==> config.mk <==
export PLATFORM = ihp-sg13g2
export DESIGN_NAME = game_tick_generator
export DESIGN_NICKNAME = d
export VERILOG_FILES = /design/src/rtl/game_timing_pkg.sv /design/src/rtl/tick_prescaler.sv /design/src/rtl/game_tick_generator.sv
export SDC_FILE = /design/constraint.sdc
export NUM_CORES = 1
export LEC_CHECK = 0
export ABC_AREA = 1
export BUFFER_PORTS_ARGS = -buffer_cell sg13g2_buf_2
export CAP_MARGIN = 20
export CORE_AREA = 18 18 135 138
export CTS_BUF_LIST = sg13g2_buf_4 sg13g2_buf_8
export CTS_CLUSTER_SIZE = 5
export DETAILED_ROUTE_END_ITERATION = 10
export DIE_AREA = 0 0 153 156
export PLACE_DENSITY_LB_ADDON = 0.25
export SYNTH_ARGS = -nofsm -noshare
export SYNTH_HDL_FRONTEND = slang
export SYNTH_SLANG_ARGS = --single-unit
==> constraint.sdc <==
create_clock -name clock_25 -period 4.1 [get_ports clock_25]
set_clock_uncertainty 0.1 [all_clocks]
set_input_delay 0.205 -clock clock_25 [delete_from_list [all_inputs] [get_ports clock_25]]
set_output_delay 0.205 -clock clock_25 [all_outputs]
set_load 0.005 [all_outputs]
==> src/rtl/game_timing_pkg.sv <==
// rtl/game_timing_pkg.sv - shared state encoding and default timing constants
package game_timing_pkg;

  typedef enum logic [1:0] {
    IDLE   = 2'd0,
    RUN    = 2'd1,
    PAUSED = 2'd2
  } game_state_e;

  localparam int CLK_HZ    = 25_000_000;
  localparam int SEC_DIV   = CLK_HZ;
  localparam int MOVE_BASE = 12_500_000;
  localparam int MOVE_STEP = 2_500_000;
  localparam int MOVE_MIN  = 2_500_000;

endpackage

==> src/rtl/tick_prescaler.sv <==
// rtl/tick_prescaler.sv - programmable-period counter emitting a registered one-cycle tick
module tick_prescaler #(
  parameter int CNT_W = 25
) (
  input  logic             clk,
  input  logic             rst_n,
  input  logic             clr,
  input  logic             en,
  input  logic [CNT_W-1:0] period,
  output logic             tick,
  output logic             wrap_load
);

  logic [CNT_W-1:0] cnt_q;
  logic             tick_q;
  logic             at_end;

  // Last count of the period; wrap_load tells the owner this edge wraps so it can re-latch the period.
  assign at_end    = (cnt_q == period - CNT_W'(1));
  assign wrap_load = en & ~clr & at_end;
  assign tick      = tick_q;

  // Count only while enabled; holding (en=0) freezes the count and suppresses the tick.
  always_ff @(posedge clk or negedge rst_n) begin
    if (!rst_n) begin
      cnt_q  <= '0;
      tick_q <= 1'b0;
    end else if (clr) begin
      cnt_q  <= '0;
      tick_q <= 1'b0;
    end else if (en) begin
      cnt_q  <= at_end ? '0 : cnt_q + CNT_W'(1);
      tick_q <= at_end;
    end else begin
      tick_q <= 1'b0;
    end
  end

endmodule

==> src/rtl/game_tick_generator.sv <==
// rtl/game_tick_generator.sv - move/second tick source with run/pause FSM and elapsed-seconds count
module game_tick_generator
  import game_timing_pkg::*;
#(
  parameter int SEC_DIV   = game_timing_pkg::SEC_DIV,
  parameter int MOVE_BASE = game_timing_pkg::MOVE_BASE,
  parameter int MOVE_STEP = game_timing_pkg::MOVE_STEP,
  parameter int MOVE_MIN  = game_timing_pkg::MOVE_MIN,
  parameter int CNT_W     = 25,
  parameter int LEVEL_W   = 2,
  parameter int SEC_MAX   = 999,
  parameter int SEC_W     = 10
) (
  input  logic               clock_25,
  input  logic               reset,
  input  logic               sync_reset,
  input  logic               start,
  input  logic               pause,
  input  logic [LEVEL_W-1:0] level,
  output logic               move_tick,
  output logic               sec_tick,
  output logic [SEC_W-1:0]   elapsed_sec,
  output logic               running
);

  localparam int PW = CNT_W + LEVEL_W;

  game_state_e      state_q;
  logic             running_q;
  logic [CNT_W-1:0] period_q;
  logic [CNT_W-1:0] period_d;
  logic [SEC_W-1:0] elapsed_q;
  logic [PW-1:0]    step_w;
  logic [PW-1:0]    base_w;
  logic [PW-1:0]    min_w;
  logic [PW-1:0]    move_period_w;
  logic             clr;
  logic             run_en;
  logic             idle_exit;
  logic             move_wrap;
  logic             sec_wrap;

  // Clear has priority over pause; counting only happens on edges that stay in RUN.
  assign clr       = sync_reset | ~start;
  assign run_en    = (state_q == RUN) & ~clr & ~pause;
  assign idle_exit = (state_q == IDLE) & ~clr;

  assign step_w = PW'(level) * PW'(MOVE_STEP);
  assign base_w = PW'(MOVE_BASE);
  assign min_w  = PW'(MOVE_MIN);

  // Shorten the move period with level at full width, clamping to the minimum before truncation.
  always_comb begin
    move_period_w = min_w;
    if ((step_w < base_w) && ((base_w - step_w) > min_w)) begin
      move_period_w = base_w - step_w;
    end
  end

  assign period_d = CNT_W'(move_period_w);

  // Run/pause state machine with registered running flag.
  always_ff @(posedge clock_25 or negedge reset) begin
    if (!reset) begin
      state_q   <= IDLE;
      running_q <= 1'b0;
    end else if (clr) begin
      state_q   <= IDLE;
      running_q <= 1'b0;
    end else begin
      case (state_q)
        IDLE, RUN, PAUSED: begin
          state_q   <= pause ? PAUSED : RUN;
          running_q <= ~pause;
        end
        default: begin
          state_q   <= IDLE;
          running_q <= 1'b0;
        end
      endcase
    end
  end

  // Move period only changes at game start or a wrap, so level changes never cut a period short.
  always_ff @(posedge clock_25 or negedge reset) begin
    if (!reset) begin
      period_q <= CNT_W'(MOVE_BASE);
    end else if (sync_reset) begin
      period_q <= CNT_W'(MOVE_BASE);
    end else if (idle_exit | move_wrap) begin
      period_q <= period_d;
    end
  end

  // Elapsed seconds advance with each second wrap and stick at the maximum.
  always_ff @(posedge clock_25 or negedge reset) begin
    if (!reset) begin
      elapsed_q <= '0;
    end else if (clr) begin
      elapsed_q <= '0;
    end else if (sec_wrap && (elapsed_q != SEC_W'(SEC_MAX))) begin
      elapsed_q <= elapsed_q + SEC_W'(1);
    end
  end

  tick_prescaler #(
    .CNT_W(CNT_W)
  ) u_move_prescaler (
    .clk       (clock_25),
    .rst_n     (reset),
    .clr       (clr),
    .en        (run_en),
    .period    (period_q),
    .tick      (move_tick),
    .wrap_load (move_wrap)
  );

  tick_prescaler #(
    .CNT_W(CNT_W)
  ) u_sec_prescaler (
    .clk       (clock_25),
    .rst_n     (reset),
    .clr       (clr),
    .en        (run_en),
    .period    (CNT_W'(SEC_DIV)),
    .tick      (sec_tick),
    .wrap_load (sec_wrap)
  );

  assign elapsed_sec = elapsed_q;
  assign running     = running_q;

endmodule
==> ihp-sg13g2_excerpts/config.mk <==
# Excerpt of ihp-sg13g2/config.mk
# A value set with ?= is a default, which the design's own settings replace.
export DONT_USE_CELLS += \
sg13g2_lgcp_1 \
sg13g2_sighold \
sg13g2_slgcp_1 \
sg13g2_dfrbp_2
export IO_PLACER_V ?= Metal2
export IO_PLACER_H ?= Metal3
export MIN_ROUTING_LAYER    ?= Metal2
export MAX_ROUTING_LAYER    ?= Metal5
==> ihp-sg13g2_excerpts/tech.lef <==
# Excerpt of ihp-sg13g2/lef/sg13g2_tech.lef
LAYER Metal1
  TYPE ROUTING ;
  DIRECTION HORIZONTAL ;
  PITCH 0.42 ;
  WIDTH 0.16 ;
END Metal1
LAYER Metal2
  TYPE ROUTING ;
  DIRECTION VERTICAL ;
  PITCH 0.48 ;
  WIDTH 0.20 ;
END Metal2
LAYER Metal3
  TYPE ROUTING ;
  DIRECTION HORIZONTAL ;
  PITCH 0.42 ;
  WIDTH 0.20 ;
END Metal3
LAYER Metal4
  TYPE ROUTING ;
  DIRECTION VERTICAL ;
  PITCH 0.48 ;
  WIDTH 0.20 ;
END Metal4
LAYER Metal5
  TYPE ROUTING ;
  DIRECTION HORIZONTAL ;
  PITCH 0.42 ;
  WIDTH 0.20 ;
END Metal5
# Excerpt of ihp-sg13g2/lef/sg13g2_stdcell.lef
SITE CoreSite
  CLASS CORE ;
  SIZE 0.48 BY 3.78 ;
END CoreSite
==> ihp-sg13g2_excerpts/setRC.tcl <==
# Excerpt of ihp-sg13g2/setRC.tcl
# Resistance in kohm and capacitance in pF, per um of wire. Final timing uses extracted values instead.
set_layer_rc -layer Metal2 -resistance 2.53519E-03 -capacitance 1.69121E-04
set_layer_rc -layer Metal3 -resistance 1.54329E-03 -capacitance 1.82832E-04
set_layer_rc -layer Metal4 -resistance 6.31424E-04 -capacitance 1.66454E-04
set_layer_rc -layer Metal5 -resistance 6.84051E-04 -capacitance 8.57431E-05
set_wire_rc -signal -resistance 2.07259E-03 -capacitance 1.73072E-04
set_wire_rc -clock -resistance 2.48603E-03 -capacitance 1.44812E-04
==> ihp-sg13g2_excerpts/cells.lib <==
/* An excerpt, not the whole library; the values are those that the flow read. It holds, for a
   selection of cell families, the type with the most instances after synthesis of run 1. Some cells
   of the worst setup path after layout of run 1 are included. Delay tables are given for some arcs
   of that path. The other tables are samples, cut to their first index points. Everything else is
   left out. */
/* ihp-sg13g2/lib/sg13g2_stdcell_typ_1p20V_25C.lib */
library (sg13g2_stdcell_typ_1p20V_25C) {
  delay_model : table_lookup;
  capacitive_load_unit (1,pf);
  leakage_power_unit : "1pW";
  time_unit : "1ns";
  voltage_unit : "1V";
  nom_temperature : 25;
  nom_voltage : 1.2;
  operating_conditions (sg13g2_stdcell_typ_1p20V_25C) {
    process : 1;
    temperature : 25;
    voltage : 1.2;
  }
  lu_table_template (TIMING_DELAY_7x7ds1) {
    variable_1 : input_net_transition;
    variable_2 : total_output_net_capacitance;
  }
  power_lut_template (passive_POWER_7x1ds1) {
    variable_1 : input_transition_time;
  }
  cell (sg13g2_a21oi_1) {
    area : 9.072;
    cell_leakage_power : 114.477;
    pin (Y) {
      direction : "output";
      function : "!((A1*A2)+B1)";
      max_capacitance : 0.3;
    }
    pin (A1) {
      direction : "input";
      capacitance : 0.00301392;
    }
    pin (A2) {
      direction : "input";
      capacitance : 0.00304949;
    }
    pin (B1) {
      direction : "input";
      capacitance : 0.00287829;
    }
  }
  cell (sg13g2_buf_2) {
    area : 9.072;
    pin (X) {
      direction : "output";
      function : "A";
      max_capacitance : 0.6;
      timing () {
        related_pin : "A";
        timing_sense : positive_unate;
        timing_type : combinational;
        cell_rise (TIMING_DELAY_7x7ds1) {
          index_1 ("0.0186, 0.0966, 0.174, 0.3294, 0.6408, 1.263, 2.5074");
          index_2 ("0.001, 0.0468, 0.078, 0.1296, 0.216, 0.36, 0.6");
          values ( \
            "0.0560683, 0.126202, 0.169967, 0.241918, 0.362315, 0.562233, 0.895548", \
            "0.0935084, 0.164723, 0.20844, 0.280341, 0.400506, 0.601202, 0.934418", \
            "0.117733, 0.190429, 0.234213, 0.306203, 0.42641, 0.626761, 0.960431", \
            "0.152792, 0.229717, 0.272788, 0.344359, 0.46425, 0.664215, 0.997503", \
            "0.200937, 0.287749, 0.330368, 0.401223, 0.520785, 0.719891, 1.05289", \
            "0.26609, 0.368462, 0.411913, 0.48229, 0.601108, 0.800279, 1.13212", \
            "0.354724, 0.48041, 0.528316, 0.600564, 0.719995, 0.917843, 1.24889" \
          );
        }
      }
    }
    pin (A) {
      direction : "input";
      capacitance : 0.00261926;
    }
  }
  cell (sg13g2_dfrbpq_1) {
    area : 48.9888;
    cell_leakage_power : 510.516;
    pin (Q) {
      direction : "output";
      function : "IQ";
      max_capacitance : 0.3;
    }
    pin (CLK) {
      direction : "input";
      capacitance : 0.00276968;
      internal_power () {
        rise_power (passive_POWER_7x1ds1) {
          index_1 ("0.0186, 0.0966");
          values ( \
            "0.0110468, 0.0106605" \
          );
        }
      }
    }
    pin (D) {
      direction : "input";
      capacitance : 0.00141962;
    }
    pin (RESET_B) {
      direction : "input";
      capacitance : 0.00508666;
    }
    ff (IQ,IQN) {
      clear : "RESET_B'";
      clocked_on : "CLK";
      next_state : "D";
    }
  }
  cell (sg13g2_inv_1) {
    area : 5.4432;
    cell_leakage_power : 63.0032;
    pin (Y) {
      direction : "output";
      function : "!(A)";
      max_capacitance : 0.3;
    }
    pin (A) {
      direction : "input";
      capacitance : 0.00286745;
    }
  }
  cell (sg13g2_nand2_1) {
    area : 7.2576;
    cell_leakage_power : 81.2456;
    pin (Y) {
      direction : "output";
      function : "!(A*B)";
      max_capacitance : 0.3;
    }
    pin (A) {
      direction : "input";
      capacitance : 0.00288593;
    }
    pin (B) {
      direction : "input";
      capacitance : 0.00297812;
    }
  }
  cell (sg13g2_nor2_1) {
    area : 7.2576;
    cell_leakage_power : 82.9235;
    pin (Y) {
      direction : "output";
      function : "!(A+B)";
      max_capacitance : 0.3;
    }
    pin (A) {
      direction : "input";
      capacitance : 0.00304068;
    }
    pin (B) {
      direction : "input";
      capacitance : 0.00291906;
    }
  }
  cell (sg13g2_nor3_1) {
    area : 9.072;
    pin (Y) {
      direction : "output";
      function : "!(A+B+C)";
      max_capacitance : 0.3;
      timing () {
        related_pin : "C";
        timing_sense : negative_unate;
        timing_type : combinational;
        cell_fall (TIMING_DELAY_7x7ds1) {
          index_1 ("0.0186, 0.0966, 0.174, 0.3294, 0.6408, 1.263, 2.5074");
          index_2 ("0.001, 0.0234, 0.039, 0.0648, 0.108, 0.18, 0.3");
          values ( \
            "0.0238641, 0.073307, 0.106512, 0.161756, 0.253213, 0.406276, 0.661392", \
            "0.0474234, 0.119443, 0.155677, 0.211543, 0.303687, 0.456569, 0.71159", \
            "0.0598103, 0.153787, 0.196343, 0.257812, 0.352501, 0.50582, 0.760773", \
            "0.0751983, 0.2049, 0.259877, 0.334762, 0.441658, 0.601925, 0.857949", \
            "0.0941247, 0.279164, 0.354322, 0.453758, 0.587643, 0.774778, 1.05012", \
            "0.113784, 0.379457, 0.488376, 0.625412, 0.808695, 1.04882, 1.38001", \
            "0.127289, 0.50184, 0.662337, 0.86494, 1.12072, 1.45502, 1.88945" \
          );
        }
      }
    }
    pin (A) {
      direction : "input";
      capacitance : 0.00301098;
    }
    pin (B) {
      direction : "input";
      capacitance : 0.00302226;
    }
    pin (C) {
      direction : "input";
      capacitance : 0.00289876;
    }
  }
}
# After elaboration in Yosys (flattened, before gate mapping)

Index checks and enable logic that the tools add are counted.

Bits in latches: 0
RAM bits: 0
Memories kept: 0
Memory bits (read-only): 0
Bits of input ports: 7
Output and inout bits: 13
Bits in registers: 90
Word-level logic and storage cells: 59

Bitwise logic cells: 11
Magnitude comparators: 2
Reduce and logical (&&, ||, !) cells: 7
Eq/ne operators: 5
Div/mod/pow operators: 0
$mul: 1
Shift-type cells: 0
Add/subtract/negate cells: 5
Multiplexer cells: 20

Operators with widths:

| kind                                                            | count |
|---|---|
| two-way mux 25 bit                                              | 9 |
| adder 25 x 1 -> 25 bit, second input constant                   | 2 |
| greater-than comparator 27 x 22 -> 1 bit, second input constant | 1 |
| == test 25 bit                                                  | 1 |
| == test 25 bit, second input constant                           | 1 |
| subtractor 24 x 24 -> 25 bit, first input constant              | 1 |
| subtractor 25 x 1 -> 25 bit, second input constant              | 1 |
| < comparator 24 bit, second input constant                      | 1 |
| two-way mux 10 bit                                              | 2 |
| multiplier 2 x 17 -> 19 bit, second input constant              | 1 |
| adder 10 x 1 -> 10 bit, second input constant                   | 1 |
| != test 10 bit, second input constant                           | 1 |
| bitwise AND 1 bit                                               | 6 |
| two-way mux 1 bit                                               | 6 |
| two-way mux 2 bit                                               | 3 |
| nonzero test 2 bit                                              | 3 |
| NOT 1 bit                                                       | 3 |
| OR reduction 3 bit                                              | 1 |
| == test 2 x 1 -> 1 bit, second input constant                   | 1 |
| == test 2 bit, second input constant                            | 1 |
| logical AND 1 bit                                               | 2 |
| logical NOT 2 bit                                               | 1 |
| bitwise OR 1 bit                                                | 2 |

# Longest topological paths before layout

Gate-level depths: netlist of run 1.

Depth after elaboration: 10
Gate-level depth with buffers: 20
Gate-level depth less buffers: 18

# Hierarchy

Synthesis of run 1 repeated with hierarchy kept, for this count alone.

Cell total of the unflattened synthesis: 883
Area total of the unflattened synthesis: 10539.8 µm²

Modules (own cells, without submodules):

| module              | area each (µm²) | instances | cells an instance | seq. area each (µm²) |
|---|---|---|---|---|
| tick_prescaler      | 4345.5          | 2         | 380               | 1273.7 |
| game_tick_generator | 1848.9          | 1         | 123               | 1028.8 |

# Least setup slack after synthesis of run 1

OpenSTA, ideal clock, no wires.

Kind: in2reg
From: in sync_reset
To: reg u_move_prescaler.cnt_q[24]
Data required time: 3874 ps
Data arrival time: 1734 ps
Path buffers: 1
Stages on the path: 18
Slack: 2140 ps
Library setup time: 126 ps
Path through: buf_4 nor2_2 nand2_2 nor2b_2 nor2_2 nor2b_2 nand2_2 nor4_2 nand2_2 nor2_2 nand3_1 nor2_2 nand3_1 inv_2 nand3_1 inv_1 nor2_1 nor3_2

Longest elaborated chain between the ends: 5
Elaborated cells on any way between the ends: 6
Classes of those cells: 1 x mux; 4 x bitwise; 1 x reduce/logical

Ends and longest elaborated chain:

| item                           | RTL line                  | text |
|---|---|---|
| start, declared                | game_tick_generator.sv:16 | `input logic sync_reset,` |
| bitwise OR 1 bit *             | game_tick_generator.sv:44 | `assign clr = sync_reset \| ~start;` |
| NOT 1 bit                      | game_tick_generator.sv:45 | `assign run_en = (state_q == RUN) & ~clr & ~pause;` |
| bitwise AND 1 bit (2 in a row) | game_tick_generator.sv:45 |  |
| nonzero test 2 bit (no line)   | n/a                       |  |
| end signal, assigned           | tick_prescaler.sv:32      | `cnt_q <= at_end ? '0 : cnt_q + CNT_W'(1);` |
| end, declared                  | tick_prescaler.sv:14      | `logic [CNT_W-1:0] cnt_q;` |

Every way passes the cells marked *; elsewhere a longest branch is shown, timed or not.
A chain may end at the register's enable or synchronous reset.

# Worst setup path after layout of run 1

From: in start
To: reg u_move_prescaler.cnt_q[8]

Longest elaborated chain between the ends: 6
Elaborated cells on any way between the ends: 7
Classes of those cells: 1 x mux; 5 x bitwise; 1 x reduce/logical

Ends and longest elaborated chain:

| item                           | RTL line                  | text |
|---|---|---|
| start, declared                | game_tick_generator.sv:17 | `input logic start,` |
| NOT 1 bit *                    | game_tick_generator.sv:44 |  |
| bitwise OR 1 bit *             | game_tick_generator.sv:44 |  |
| NOT 1 bit                      | game_tick_generator.sv:45 |  |
| bitwise AND 1 bit (2 in a row) | game_tick_generator.sv:45 |  |
| nonzero test 2 bit (no line)   | n/a                       |  |

Marked as above.

# Cells and area after synthesis of run 1, for the excerpt's cell types

Cells by type:

| cell             | count | total area (µm²) |
|---|---|---|
| inv_1            | 86    | 468.1 |
| nand2_1          | 82    | 595.1 |
| dfrbpq_1         | 73    | 3576.2 |
| nor2_1           | 73    | 529.8 |
| nor3_1           | 43    | 390.1 |
| a21oi_1          | 28    | 254.0 |
| buf_2            | 4     | 36.3 |
| other types (21) | 140   | 1484.1 |
| all cells        | 529   | 7333.7 |

# Cell delays on the worst setup path of the routed design of run 1

Loads are pin plus wire capacitance. Wire resistance can move a delay away from a plain table lookup.

Kind: in2reg
Input arrival: 0.2050 ns

Arc by arc:

| cell          | arc    | transitions  | input wire delay (ns) | input transition (ns) | fanout | load capacitance (pF) | arc delay (ns) |
|---|---|---|---|---|---|---|---|
| dlygate4sd3_1 | A -> X | rise -> rise | 0.0001                | 0.0002                | 1      | 0.0066                | 0.3548 |
| buf_2         | A -> X | rise -> rise | 0.0001                | 0.0470                | 2      | 0.0075                | 0.0796 |
| inv_1         | A -> Y | rise -> fall | 0.0000                | 0.0279                | 1      | 0.0062                | 0.0351 |
| nor2_2        | B -> Y | fall -> rise | 0.0000                | 0.0263                | 2      | 0.0071                | 0.0520 |
| dlygate4sd3_1 | A -> X | rise -> rise | 0.0000                | 0.0487                | 1      | 0.0096                | 0.3905 |
| nand2_2       | A -> Y | rise -> fall | 0.0001                | 0.0582                | 2      | 0.0112                | 0.0631 |
| nor2b_2       | A -> Y | fall -> rise | 0.0001                | 0.0500                | 4      | 0.0249                | 0.1131 |
| nand2_1       | A -> Y | rise -> fall | 0.0003                | 0.1198                | 1      | 0.0047                | 0.0766 |
| nor2_1        | A -> Y | fall -> rise | 0.0000                | 0.0551                | 1      | 0.0038                | 0.0701 |
| nand2_1       | A -> Y | rise -> fall | 0.0000                | 0.0522                | 1      | 0.0041                | 0.0540 |
| nor2_1        | B -> Y | fall -> rise | 0.0000                | 0.0404                | 1      | 0.0047                | 0.0644 |
| nand2_1       | A -> Y | rise -> fall | 0.0000                | 0.0592                | 1      | 0.0042                | 0.0566 |
| nor2_1        | B -> Y | fall -> rise | 0.0000                | 0.0420                | 1      | 0.0037                | 0.0584 |
| nand2_1       | A -> Y | rise -> fall | 0.0000                | 0.0517                | 1      | 0.0061                | 0.0629 |
| nor3_1        | C -> Y | fall -> rise | 0.0001                | 0.0502                | 1      | 0.0066                | 0.1158 |
| nand3_1       | A -> Y | rise -> fall | 0.0001                | 0.1203                | 1      | 0.0041                | 0.0958 |
| nor3_1        | C -> Y | fall -> rise | 0.0000                | 0.0736                | 1      | 0.0036                | 0.0964 |
| nand4_1       | A -> Y | rise -> fall | 0.0000                | 0.0927                | 8      | 0.0316                | 0.3326 |
| nand2_1       | A -> Y | fall -> rise | 0.0002                | 0.3664                | 6      | 0.0258                | 0.2347 |
| buf_1         | A -> X | rise -> rise | 0.0002                | 0.1805                | 7      | 0.0309                | 0.1927 |
| buf_1         | A -> X | rise -> rise | 0.0005                | 0.1322                | 7      | 0.0333                | 0.1865 |
| nor3_1        | C -> Y | rise -> fall | 0.0007                | 0.1418                | 1      | 0.0020                | 0.0584 |

Data arrival time: 3.0519 ns
Data required time: 4.2011 ns
Slack: 1.1492 ns

==> results, run 1 <==
- The synthesis warning total is 1.
- In this design, the stage delay of the slowest critical-path cell is 0.39 ns.
- Traced cell by cell, the critical path runs through dlygate4sd3_1 > buf_2 > inv_1 > nor2_2 > dlygate4sd3_1 > nand2_2 > nor2b_2 > nand2_1 > nor2_1 > nand2_1 > nor2_1 > nand2_1 > nor2_1 > nand2_1 > nor3_1 > nand3_1 > nor3_1 > nand4_1 > nand2_1 > buf_1 > buf_1 > nor3_1.
- Counting buffers and inverters, the worst setup path is 22 cells deep.
- The proportion of synthesized chip area in sequential cells is between 40% and 50%.
- Dividing the final minimum period by the clock period gives a little under three quarters.
- The critical path startpoint category is an input pin.
- After detailed routing, the number of remaining DRC violations is 0.
- The final reports fail on max-fanout violations.
- The routed design has ~12,000 um of wire.
- After technology mapping, the gate count stands at 529.
- The via count of the first global-routing pass is 3,361.
- After clock tree synthesis, the clock-pin slew on the worst setup and hold paths is 0.03 ns.
- The starting DRC count in detailed routing is 178.
- The detailed placement HPWL is 8790 um.
- The run finished, with violations left.
- Entering global routing, the biggest net connects 17 pins.
- The core box area is 13,700 um^2.
- Across the VDD grid, the largest voltage drop is roughly 2.8 mV.
- The final core utilization is 59.2%.
- The per-cell routed wire length is 19.9 um.
- After synthesis, the netlist uses 28 different library cells.
- Together, buffers and inverters on the worst path number 6.
- Tap insertion was completed with 0 tapcells.
- The first TritonRoute pass finished after 4 iterations.
- The area growth from synthesis to layout is 10.2%.
- For this run, the total global-route usage over all layers was measured as 7.06%.
- The predominant post-synthesis flop cell is sg13g2_dfrbpq_1.
- The initial core utilization is 53.7%.
- The global-route wire length before repair is 19,700 um.
- In this run the power density over the cells is 191 nW/um^2.
- The average vias per placed instance is 5.85.
- The post-synthesis area per instance is about 14 um^2.
- The count of buffers inserted at the top-level ports is 19.
- The cell repeated most along the worst path is sg13g2_nand2_1.
- Clock tree synthesis inserted a total of 17 buffers.
- The clock network fraction of total power is 31.9%.
- Net switching is around 16% of the power.
- The number of antenna diodes in the final layout is 0.
- Across the run, the number of max-cap violations was 0.
- In this run, synthesis produced a sequential element count of 73.
- Summing over every cut layer, the via total after detailed routing is 3,438.
- After global routing the overflow that remains totals 0.
- The shortest period the worst path allows is 2.95 ns.
- CTS saw 73 sinks.
- Headroom to the max-slew limit came out at between 80% and 90%.
- The leakage component of the power is 387 nW.
- STA classifies the critical path endpoint as a flop.
- The final layout contains 590 nets.
- Post-CTS repair changed the size of 0 cells.
- Setup repair after global routing left no endpoint under its margin.
- Synthesis produced a netlist with a net count of around 540.
- After filler insertion, the fill cell instance count of the layout stands at 716.
- The library cell occupying the most area in the post-synthesis netlist is sg13g2_dfrbpq_1.
- The floorplan step set the die height to 156 um.
- The upper clock frequency limit is about 340 MHz.
- Along the worst path, the maximum fanout reaches 8.
- STA puts the critical path data required time at 4.20 ns.
- The maximum count of clock buffers along a single path is 2.
- Of the total power, combinational logic draws 4.1%.
- Measured along the x axis, the die boundary spans 153 um.
- In the final layout, the share of cells above drive strength 1 is between 8 and 9%.
- The total of endpoints with negative setup slack in the final report is 0.
- The insertion delay of the later-clocked pin in the worst-skew pair is 0.33 ns.
- The initialized floorplan defines 31 standard-cell rows.
- Measured in cells, the most critical reg-to-reg path has a length of 16.
- The number of instances on the worst hold path is 4.
- The register share of total power is 64.0%.
- Summed over its instances, the top area cell type makes up 48.8% of the synthesized netlist area.
- The final-report max-slew violation count is 0.
- The critical path is of the in -> reg type.
- In this run the remaining antenna-violating nets after routing total 0.
- Among cell families on the critical path, the largest total delay comes from simple AND/OR/NAND/NOR gates.
- The hold violation total from the final report was 0.
- For the pin with the worst max-slew slack, the measured transition is ~0.37 ns.
- The floorplan step defined a die boundary enclosing 23,900 um^2.
- The reported net switching power is 0.240 mW.
- STA puts the critical path data arrival time at 3.05 ns.
- The initial antenna violation count is 0.
- The cell internal power dissipation is 1.30 mW.
- TritonCTS built the clock tree.
- The H-tree depth is 4.
- The post-synth design cell area is about 7300 um^2.
- The final sum of negative setup slack is 0 ns.
- The cell sitting at the root of the clock tree is a sg13g2_buf_4.
- The number of top-level pins is 20.
- Yosys attributes the largest share of cell area to sg13g2_dfrbpq_1 (49%), sg13g2_nand2_1 (8.1%), sg13g2_nor2_1 (7.2%).
- Routability-driven placement finished with a final weighted congestion of 0.469.
- The number of max-fanout violations in the final report is 1.
- The min-delay analysis places its worst path in the category in -> reg.
- The cell with the biggest individual delay on the critical path is sg13g2_dlygate4sd3_1.
==> sequential cells by signal, indices dropped and copies added, names as in the netlist <==
| register | cells |
|---|---|
| u_sec_prescaler.tick | 1 |
| running | 1 |
| state_q | 1 |
| u_sec_prescaler.cnt_q | 25 |
| u_move_prescaler.cnt_q | 25 |
| u_move_prescaler.tick | 1 |
| period_q | 9 |
| elapsed_sec | 10 |
==> metrics by stage <==
| step | instances | power (mW) | hold WS [ns] | setup slack (ns) | instance area (um^2) |
|---|---|---|---|---|---|
| after CTS | 587 | 1.55 | 0.00144 | 1.23 | 8070 |
| final | 588 | 1.54 | 0.0286 | 1.15 | 8080 |
| after global routing | 588 | 1.59 | 0.000562 | 0.893 | 8080 |
| after floorplan | 529 | 1.03 | 0.165 | 2.14 | 7330 |
| after detailed placement | 558 | 1.06 | 0.182 | 1.34 | 7560 |
| after global placement | 558 | 1.05 | 0.178 | 1.47 | 7560 |
==> worst min-delay path, stage by stage <==
cell	delay [ns]
sg13g2_buf_2	0.09
sg13g2_nor3_1	0.05
sg13g2_nand2_1	0.04
sg13g2_nand2_1	0.04
==> per-layer routing <==
metal	wire (um)	global-route usage (%)	up-vias
Metal1	-	-	1879
Metal2	6620	19.1	1499
Metal3	4790	10.3	60
Metal4	301	0	0
Metal5	0	0	-
==> cells in the mapped netlist (4+ instances only) <==
cell type / number
sg13g2_a21oi_1: 28
sg13g2_nor3_1: 43
sg13g2_nand3_1: 39
sg13g2_nor4_1: 9
sg13g2_buf_1: 8
sg13g2_inv_1: 86
sg13g2_nand3b_1: 5
sg13g2_xnor2_1: 16
sg13g2_o21ai_1: 18
sg13g2_dfrbpq_1: 73
sg13g2_nand2b_1: 4
sg13g2_nor2_1: 73
sg13g2_buf_2: 4
sg13g2_nor2b_1: 5
sg13g2_nand4_1: 9
sg13g2_a221oi_1: 5
sg13g2_nand2_1: 82
sg13g2_nor2_2: 5
==> final timing paths <==
| path | start | endpoint | slack (ns) |
|---|---|---|---|
| setup / recovery | start | u_move_prescaler.cnt_q[8]$_DFFE_PN0P_ | 1.15 |
| hold / removal | sync_reset | period_q[19]$_DFFE_PN1P_ | 0.03 |
| setup reg to reg | period_q[21]$_DFFE_PN1P_ | u_move_prescaler.cnt_q[8]$_DFFE_PN0P_ | 1.27 |
| hold reg to reg | u_move_prescaler.cnt_q[4]$_DFFE_PN0P_ | u_move_prescaler.cnt_q[4]$_DFFE_PN0P_ | 0.19 |
| max in group asynchronous | reset | u_move_prescaler.cnt_q[10]$_DFFE_PN0P_ | 2.72 |
| min in group asynchronous | reset | elapsed_sec[6]$_DFFE_PN0P_ | 0.39 |
==> timing repair <==
action | 4_1_cts | 5_1_grt
setup buffers | 0 | 0
endpoints found under the setup margin | 0 | 0
endpoints found under the hold margin | 4 | 5
hold buffers | 5 | 1
==> area by class of cell <==
| class | instances | area [um^2] | area share (%) |
|---|---|---|---|
| flip-flops and latches | 73 | 3580 | 44.2 |
| multi-input cells | 355 | 3160 | 39.1 |
| clock inverters | 7 | 38.1 | 0.471 |
| inverters | 87 | 475 | 5.88 |
| clock buffers | 17 | 392 | 4.85 |
| repair buffers | 49 | 445 | 5.50 |
==> cell families (layout without fill, tap and decap cells) <==
kind of cell           count (synthesis)  after routing  share of synthesized area [%]
XOR/XNOR                              17             17                           3.36
AND/OR/NAND/NOR                      285            285                           32.7
buffers and inverters                101            160                           8.16
flip-flops                            73             73                           48.8
AO/OA/AOI/OAI                         53             53                           6.98
==> power groups by stage <==
| stage | clock network (mW) | registers, mW | logic [mW] |
|---|---|---|---|
| final | 0.492 | 0.986 | 0.0632 |
| after global routing | 0.533 | 0.986 | 0.0712 |
| after CTS | 0.504 | 0.986 | 0.0626 |
| after detailed placement | 0 | 0.996 | 0.0593 |
| after global placement | 0 | 0.996 | 0.0584 |
| after floorplan | 0 | 0.993 | 0.0397 |
==> placed cells by master, fill, tap and decap left out, types with 5 or more instances in the layout <==
| master | instances |
|---|---|
| sg13g2_nor2b_1 | 5 |
| sg13g2_inv_1 | 93 |
| sg13g2_a221oi_1 | 5 |
| sg13g2_nor3_1 | 43 |
| sg13g2_nand3b_1 | 5 |
| sg13g2_xnor2_1 | 16 |
| sg13g2_buf_2 | 19 |
| sg13g2_nand4_1 | 9 |
| sg13g2_o21ai_1 | 18 |
| sg13g2_buf_1 | 24 |
| sg13g2_nor4_1 | 9 |
| sg13g2_dlygate4sd3_1 | 6 |
| sg13g2_nand2_1 | 82 |
| sg13g2_buf_8 | 16 |
| sg13g2_a21oi_1 | 28 |
| sg13g2_nor2_2 | 5 |
| sg13g2_nand3_1 | 39 |
| sg13g2_dfrbpq_1 | 73 |
| sg13g2_nor2_1 | 73 |
Power figures use the tool's default switching activity.
==> run 2, diff against run 1 <==
Clock period 4.1 ns to 2.4 ns, I/O delays scaled along.
==> run 2 against run 1 <==
  * Utilization is 0.90 points higher
  * Non-clock buffer count is 11 higher
  * Wire length is 6.0% higher
  * Clock power is 71% higher
  * Sequential share of layout area is 0.66 points lower
  * Cell count is 1.9% higher
  * The flow still finishes with violations (max-fanout violations)
  * Via count is 2.9% higher
  * Critical path depth is 5 lower
  * Worst hold slack better by 0.16 ns
  * Design area is 1.5% higher
==> results, run 2 (same netlist as run 1, synthesis figures left out) <==
- The initial utilization of the core area, before any placement, comes to 53.7%.
- The sink count of the clock tree is 73.
- The fraction of final layout cells with drive strength greater than 1 is a little under a tenth.
- The worst setup path is launched from a flop.
- On the worst path, the slowest cell contributes a delay of 0.18 ns.
- Dividing the detail-routed via count by the number of cells gives 5.91.
- The root buffer cell is sg13g2_buf_4.
- The final routed wirelength across all metal layers is between 10,000 and 15,000 um.
- The number of max-fanout violations in the final report is 1.
- Setup repair after global routing left no endpoint under its margin.
- The floorplan step set the die width to 153 um.
- The maximum count of clock buffers along a single path is 2.
- Buffers inserted during clock tree synthesis total 17.
- The signal on the critical path passes through nand2_1 > nor2_1 > nand2_1 > nor2_1 > nand2_1 > nor2_1 > nand3_1 > nor3_1 > nand4_1 > nor2_1 > inv_1 > nor2_1 > nand2_1 > nor2_1 > nand3_1 > nand3_1 > nand2_1.
- The clock-pin slew on the worst setup and hold paths is 0.03 ns.
- At the pin with the least slew margin, the transition time is 0.291 ns.
- The via count of the first global-routing pass is 3,498.
- The final-report max-slew violation count is 0.
- The worst-case vdd ir drop is 5.16 mV.
- The floorplan step defined a die boundary enclosing 23,900 um^2.
- The total area inside the core boundary comes to 13,700 um^2.
- The worst setup path is of the reg -> reg kind.
- The insertion delay of the later-clocked pin in the worst-skew pair is 0.33 ns.
- The total of endpoints with negative setup slack in the final report is 0.
- The worst setup path endpoint is u_sec_prescaler.cnt_q[24]$_DFFE_PN0P_.
- Global routing used between 20% and 30% of the available Metal2 tracks.
- Pin placement for this block handled 20 I/O pins.
- At the end of routability-driven placement, the weighted congestion stood at 0.472.
- The first routing iteration left 244 violations.
- The TritonCTS clock tree is built.
- The total of max-cap violations is 0.
- For this design, the slowest cell found on the critical path is sg13g2_dfrbpq_1.
- The tightest min-delay check is of the reg -> reg type.
- The placed standard-cell area is between 7000 and 8000 um^2.
- The detailed placement HPWL is 9220 um.
- The global-route wire length before repair is 20,900 um.
- Port buffering added 19 buffers.
- STA classifies the critical path endpoint as a flop.
- After layout, the worst setup slack is approximately 0.22 ns.
- The most used routing layer in global routing is Metal2.
- Timing analysis after detailed placement gives a worst setup slack of 0.169 ns.
- The finished cells cover between 8000 and 9000 um^2.
- The critical path required time is 2.51 ns.
- The final reports fail on max-fanout violations.
- Of the available clock period, the critical path in the final layout requires about nine tenths.
- For this run, the detailed router's first-pass iteration total came to 4.
- The final sum of negative setup slack is 0 ns.
- Leaving out fill and tap cells, the most frequent cells in the layout are sg13g2_inv_1 (93), sg13g2_nand2_1 (80), sg13g2_nor2_1 (73), sg13g2_dfrbpq_1 (73), sg13g2_nor3_1 (42).
- Relative to the synthesized area, the layout overhead comes to 11.9%.
- The most critical setup path has its startpoint at u_sec_prescaler.cnt_q[1]$_DFFE_PN0P_.
- The hold violation total from the final report came to 0.
- Entering global routing, the biggest net connects 17 pins.
- The startpoint identified for the worst register-to-register timing path is u_sec_prescaler.cnt_q[1]$_DFFE_PN0P_.
- The shortest period the worst path allows is 2.18 ns.
- Measured in cells, the most critical reg-to-reg path has a length of 17.
- The total grt overflow is 0.
- The internal reg-to-reg setup slack is roughly 0.22 ns.
- The routed layout has between 3k and 4k vias.
- After detailed routing, the average wire length per cell comes to 20.7 um.
- Final hold analysis gives a worst-case slack of about 0.19 ns.
- For this run, global-route usage on Metal4 was measured as less than 1%.
- The cell repeated most along the worst path is sg13g2_nor2_1.
- The worst register-to-register path ends at u_sec_prescaler.cnt_q[24]$_DFFE_PN0P_.
- The H-tree was split into 4 levels.
- For this run, global-route usage on Metal3 was measured as a little over a tenth.
- The power density over the cells is between 300 and 400 nW/um^2.
- The initial antenna violation count came to 0.
- STA puts the critical path data arrival time at 2.29 ns.
- In the final design database the tool counted roughly 600 nets.
- Once detail routing completed, the nets flagged for antenna violations numbered 0.
- The floorplan has 31 rows.
- Cells fill 60.1% of the core in the end.
- During tapcell insertion the tool placed 0 well taps.
- For this run, design rule violations remaining after detail routing come to 0.
- 0 antenna diodes ended up in the layout.
- The max-slew headroom at the worst pin is approximately nine tenths.
- The upper clock frequency limit is 460 MHz.
- Along the worst path, the maximum fanout reaches 4.
- The most frequent standard cell in the layout excluding fill and tap cells is sg13g2_inv_1.
- Global routing used roughly 7.5% of the available tracks across all layers.
- The height of the die is between 150 and 200 um.
- The leakage component of the power is 377 nW.
- The run finished, with violations left.
## run 2: cell count changes in the layout (fill, tap and decap cells not counted), sizes merged
cell | before | now
buf | 60 | 69
dlygate4sd3 | 6 | 8
## run 2: stage by stage
stage	total power, mW	instances
after floorplan	1.76	529
after global placement	1.80	565
after detailed placement	1.81	565
after CTS	2.66	597
after global routing	2.73	599
final	2.64	599
## run 2: repair_timing
item                                   in CTS  in global routing
setup endpoints to repair                   0                 23
hold buffers                                8                  0
gates resized for setup                     0                  3
setup buffers                               0                  2
endpoints found under the hold margin      15                  0
## run 2: worst min path at each step
stage	startpoint	endpoint	slack [ns]	cells after the start
after floorplan	reset	elapsed_sec[0]$_DFFE_PN0P_	0.12	0
after global placement	u_sec_prescaler.cnt_q[3]$_DFFE_PN0P_	u_sec_prescaler.cnt_q[3]$_DFFE_PN0P_	0.18	2
after detailed placement	u_sec_prescaler.cnt_q[3]$_DFFE_PN0P_	u_sec_prescaler.cnt_q[3]$_DFFE_PN0P_	0.18	2
after CTS	u_sec_prescaler.cnt_q[3]$_DFFE_PN0P_	u_sec_prescaler.cnt_q[3]$_DFFE_PN0P_	0.19	2
after global routing	u_move_prescaler.cnt_q[4]$_DFFE_PN0P_	u_move_prescaler.cnt_q[4]$_DFFE_PN0P_	0.21	2
final	u_move_prescaler.cnt_q[4]$_DFFE_PN0P_	u_move_prescaler.cnt_q[4]$_DFFE_PN0P_	0.19	2
## run 2: power by group
part	switching, mW	internal, mW	total [mW]
Clock	0.329	0.510	0.840
Sequential	0.0121	1.67	1.68
Combinational	0.0733	0.0429	0.116
## run 2: layer usage
metal / routed length, um / vias up / part of all wire (%)
Metal5: 0 / - / 0
Metal4: 503 / 0 / 4.1
Metal3: 4830 / 89 / 39
Metal2: 7080 / 1549 / 57
Metal1: - / 1900 / -
## run 2: area by class of cell
type	instances	area, um^2
Fill cell	739	5460
Sequential cell	73	3580
Multi-Input combinational cell	355	3170
Timing Repair Buffer	60	553
Inverter	87	475
Clock buffer	17	392
Clock inverter	7	38.1
## run 2: critical path, delay by kind of cell, from the launching register on
family	cells	cell delay (ns)
buf+inv	1	0.06
flops	1	0.18
simple gates	16	1.71
==> run 3, diff against run 2 <==
Settings changed: CORE_AREA 18 18 135 138 to 18 18 134 137, DIE_AREA 0 0 153 156 to 0 0 152 155.
==> run 3 against run 2 <==
  * Non-clock buffer count up 12
  * Critical path depth unchanged
  * Register-to-register slack worse by 0.06 ns
  * Critical endpoint is now u_move_prescaler.cnt_q[8]$_DFFE_PN0P_
  * Largest power group unchanged
  * Sequential share of layout area down 0.58 points
  * The flow still finishes with violations (max-fanout violations)
  * Utilization up 1.3 points
  * Worst hold slack worse by 0.0084 ns
  * Highest routed layer unchanged
  * First-iteration DRC count up 5.7%
==> results, run 3 (same netlist as run 1, synthesis figures left out) <==
- Summing all placed instances gives a cell area of ~7600 um^2.
- The number of clock buffers added by TritonCTS is 17.
- The total of endpoints with negative setup slack in the final report is 0.
- The total routing resource utilization after global routing is roughly 7.4%.
- The setup path with the least slack is of type reg -> reg.
- In the global route stage, Metal2 resource usage came out at 20.1%.
- The post-route cell area is between 8000 and 9000 um^2.
- The library cell used most frequently in the layout, excluding fill and tap cells, is sg13g2_inv_1.
- Adding up every negative setup slack in the final design gives 0 ns.
- The worst setup path is launched from a flop.
- The global routing stage identified its most utilized layer as Metal2.
- The congestion estimate from routability-driven global placement came to 0.466.
- The insertion delay of the later-clocked pin in the worst-skew pair is between 0.3 and 0.4 ns.
- The first global-routing pass estimated 20,500 um of wire.
- In this run the critical register-to-register path is launched from period_q[21]$_DFFE_PN1P_.
- Tracing the worst setup path back leads to its startpoint at period_q[21]$_DFFE_PN1P_.
- For this design the static power due to leakage is roughly 360 nW.
- The arrival time at the worst endpoint is 2.34 ns.
- The initial antenna violation count is 0.
- The total overflow left after global routing is 0.
- The TritonCTS clock tree is built.
- Timing would allow up to 446 MHz.
- The number of DRC violations after detailed routing is 0.
- Once the floorplan was initialized, standard cells occupied 54.1% of the core.
- From synthesis to final layout, the design area changed by 13.5%.
- In this run the count of I/O pins placed on the die edge is 20.
- The source of the worst hold timing path is u_move_prescaler.cnt_q[4]$_DFFE_PN0P_.
- The H-tree depth is 4.
- The final layout contains 613 nets.
- The critical path required time is between 2 and 3 ns.
- The endpoint kind of the worst setup timing path is a flop.
- The via count of the first global-routing pass is 3,447.
- The final reports fail on max-fanout violations.
- The die is approximately 150 um wide.
- The core region is 13,600 um^2.
- The fraction of final layout cells with drive strength greater than 1 is under 10%.
- The repair_antennas step left the layout with diodes totalling 0.
- For this block, the initial DRC count from the detailed router was 258.
- Wires add up to 12,400 um.
- The number of max-fanout violations in the final report came to 1.
- Dividing the final minimum period by the clock period gives 93.3%.
- The total iterations of the first detailed-routing run is 5.
- Input and output buffers added on the ports amount to 19.
- The worst-margin pin slew is 0.298 ns.
- From bottom edge to top edge, the die measures roughly 160 um.
- The per-cell routed wire length is approximately 20 um.
- The worst setup slack after layout is 0.160 ns.
- The max-slew headroom at the worst pin is 88.1%.
- The post-placement worst setup slack is -0.115 ns.
- The maximum count of clock buffers along a single path is 2.
- In the layout the commonest cells are sg13g2_inv_1 (93), sg13g2_nand2_1 (81), sg13g2_dfrbpq_1 (72).
- The clock-pin slew on the worst setup and hold paths is about 0.030 ns.
- The tree is rooted in a sg13g2_buf_4.
- The maximum number of pins on one net before global-route repair is 17.
- The tightest min-delay check is of the reg -> reg type.
- The worst-case vdd ir drop is 5.03 mV.
- The power density over the cells is 317 nW/um^2.
- The hold violation total from the final report is 0.
- Across the run, the number of max-cap violations was 0.
- The post-layout total power is 2.64 mW.
- The count of antenna-violating nets left after detailed routing is 0.
- The peak fanout along the critical path is 8.
- The flow inserted 0 tap cells.
- The shortest period the worst path allows is 2.24 ns.
- The number of core rows is 31.
- The Metal4 capacity usage during global routing is 0.218%.
- The global-route Metal3 utilization is 10.8%.
- Dividing the detail-routed via count by the number of cells gives 5.98.
- The via total after detailed routing is between 3k and 4k.
- The flow ran to the end, but the final reports show violations.
- The final-report max-slew violation count came to 0.
- The wire-length estimate of the detail-placed layout is 9280 um.
- The die outline area is 23,600 um^2.
- CTS saw 73 sinks.
==> run 3: cell count changes in the layout (fill, tap and decap cells not counted), sizes merged <==
cell  before  now
buf       69   81
==> run 3: stage by stage <==
step,utilization (%),hold WS [ns],instances
floorplan,-,0.117,529
global placement,56.1,0.176,563
detailed placement,56.2,0.176,564
CTS,60.5,0.185,598
global route,61.4,0.204,611
finish,61.4,0.184,611
==> run 3: path summary, 6_finish.rpt <==
check / end / cells past startpoint / slack [ns]
worst max-delay path: u_move_prescaler.cnt_q[8]$_DFFE_PN0P_ / 17 / 0.16
worst min-delay path: u_move_prescaler.cnt_q[4]$_DFFE_PN0P_ / 2 / 0.18
worst max register to register: u_move_prescaler.cnt_q[8]$_DFFE_PN0P_ / 17 / 0.16
worst min register to register: u_move_prescaler.cnt_q[4]$_DFFE_PN0P_ / 2 / 0.18
max in group asynchronous: u_move_prescaler.cnt_q[19]$_DFFE_PN0P_ / 5 / 1.16
min in group asynchronous: state_q[1]$_DFF_PN0_ / 2 / 0.30
==> run 3: cell type report <==
| class | instances | area, um^2 |
|---|---|---|
| repair buffers | 72 | 655 |
| inverters | 87 | 475 |
| multi-input cells | 355 | 3180 |
| clock inverters | 7 | 38.1 |
| flip-flops and latches | 73 | 3580 |
| fillers | 732 | 5230 |
| clock buffers | 17 | 392 |
==> run 3: critical path, stage by stage, from the launching register on <==
cell and delay (ns):
sg13g2_dfrbpq_2 0.23, sg13g2_inv_1 0.09, sg13g2_nor3_2 0.11, sg13g2_nand3_1 0.17, sg13g2_nor2_2 0.10, sg13g2_nand3_1 0.14, sg13g2_buf_1 0.12, sg13g2_nand2_1 0.05
sg13g2_xnor2_1 0.07, sg13g2_nor3_1 0.12, sg13g2_nand3_1 0.09, sg13g2_nor3_1 0.10, sg13g2_nand4_1 0.14, sg13g2_buf_1 0.11, sg13g2_nand2_2 0.08, sg13g2_buf_8 0.10
sg13g2_buf_2 0.13, sg13g2_nor3_1 0.05
==> run 3: power breakdown <==
group          internal [mW]  switching (mW)
combinational         0.0445          0.0713
sequential              1.67          0.0145
clock                  0.510           0.328
total                   2.23           0.414
==> run 3: layer usage <==
layer | wire length, um | share of wire (%)
Metal2 | 6880 | 56
Metal5 | 0 | 0
Metal3 | 4900 | 40
Metal4 | 596 | 4.8
==> run 3: repair_timing <==
| action | CTS | global route |
|---|---|---|
| setup buffers | 2 | 13 |
| hold endpoints to repair | 15 | 0 |
| pin swaps | 0 | 6 |
| setup endpoints to repair | 8 | 26 |
| resized for setup | 1 | 6 |
| hold buffers | 8 | 0 |
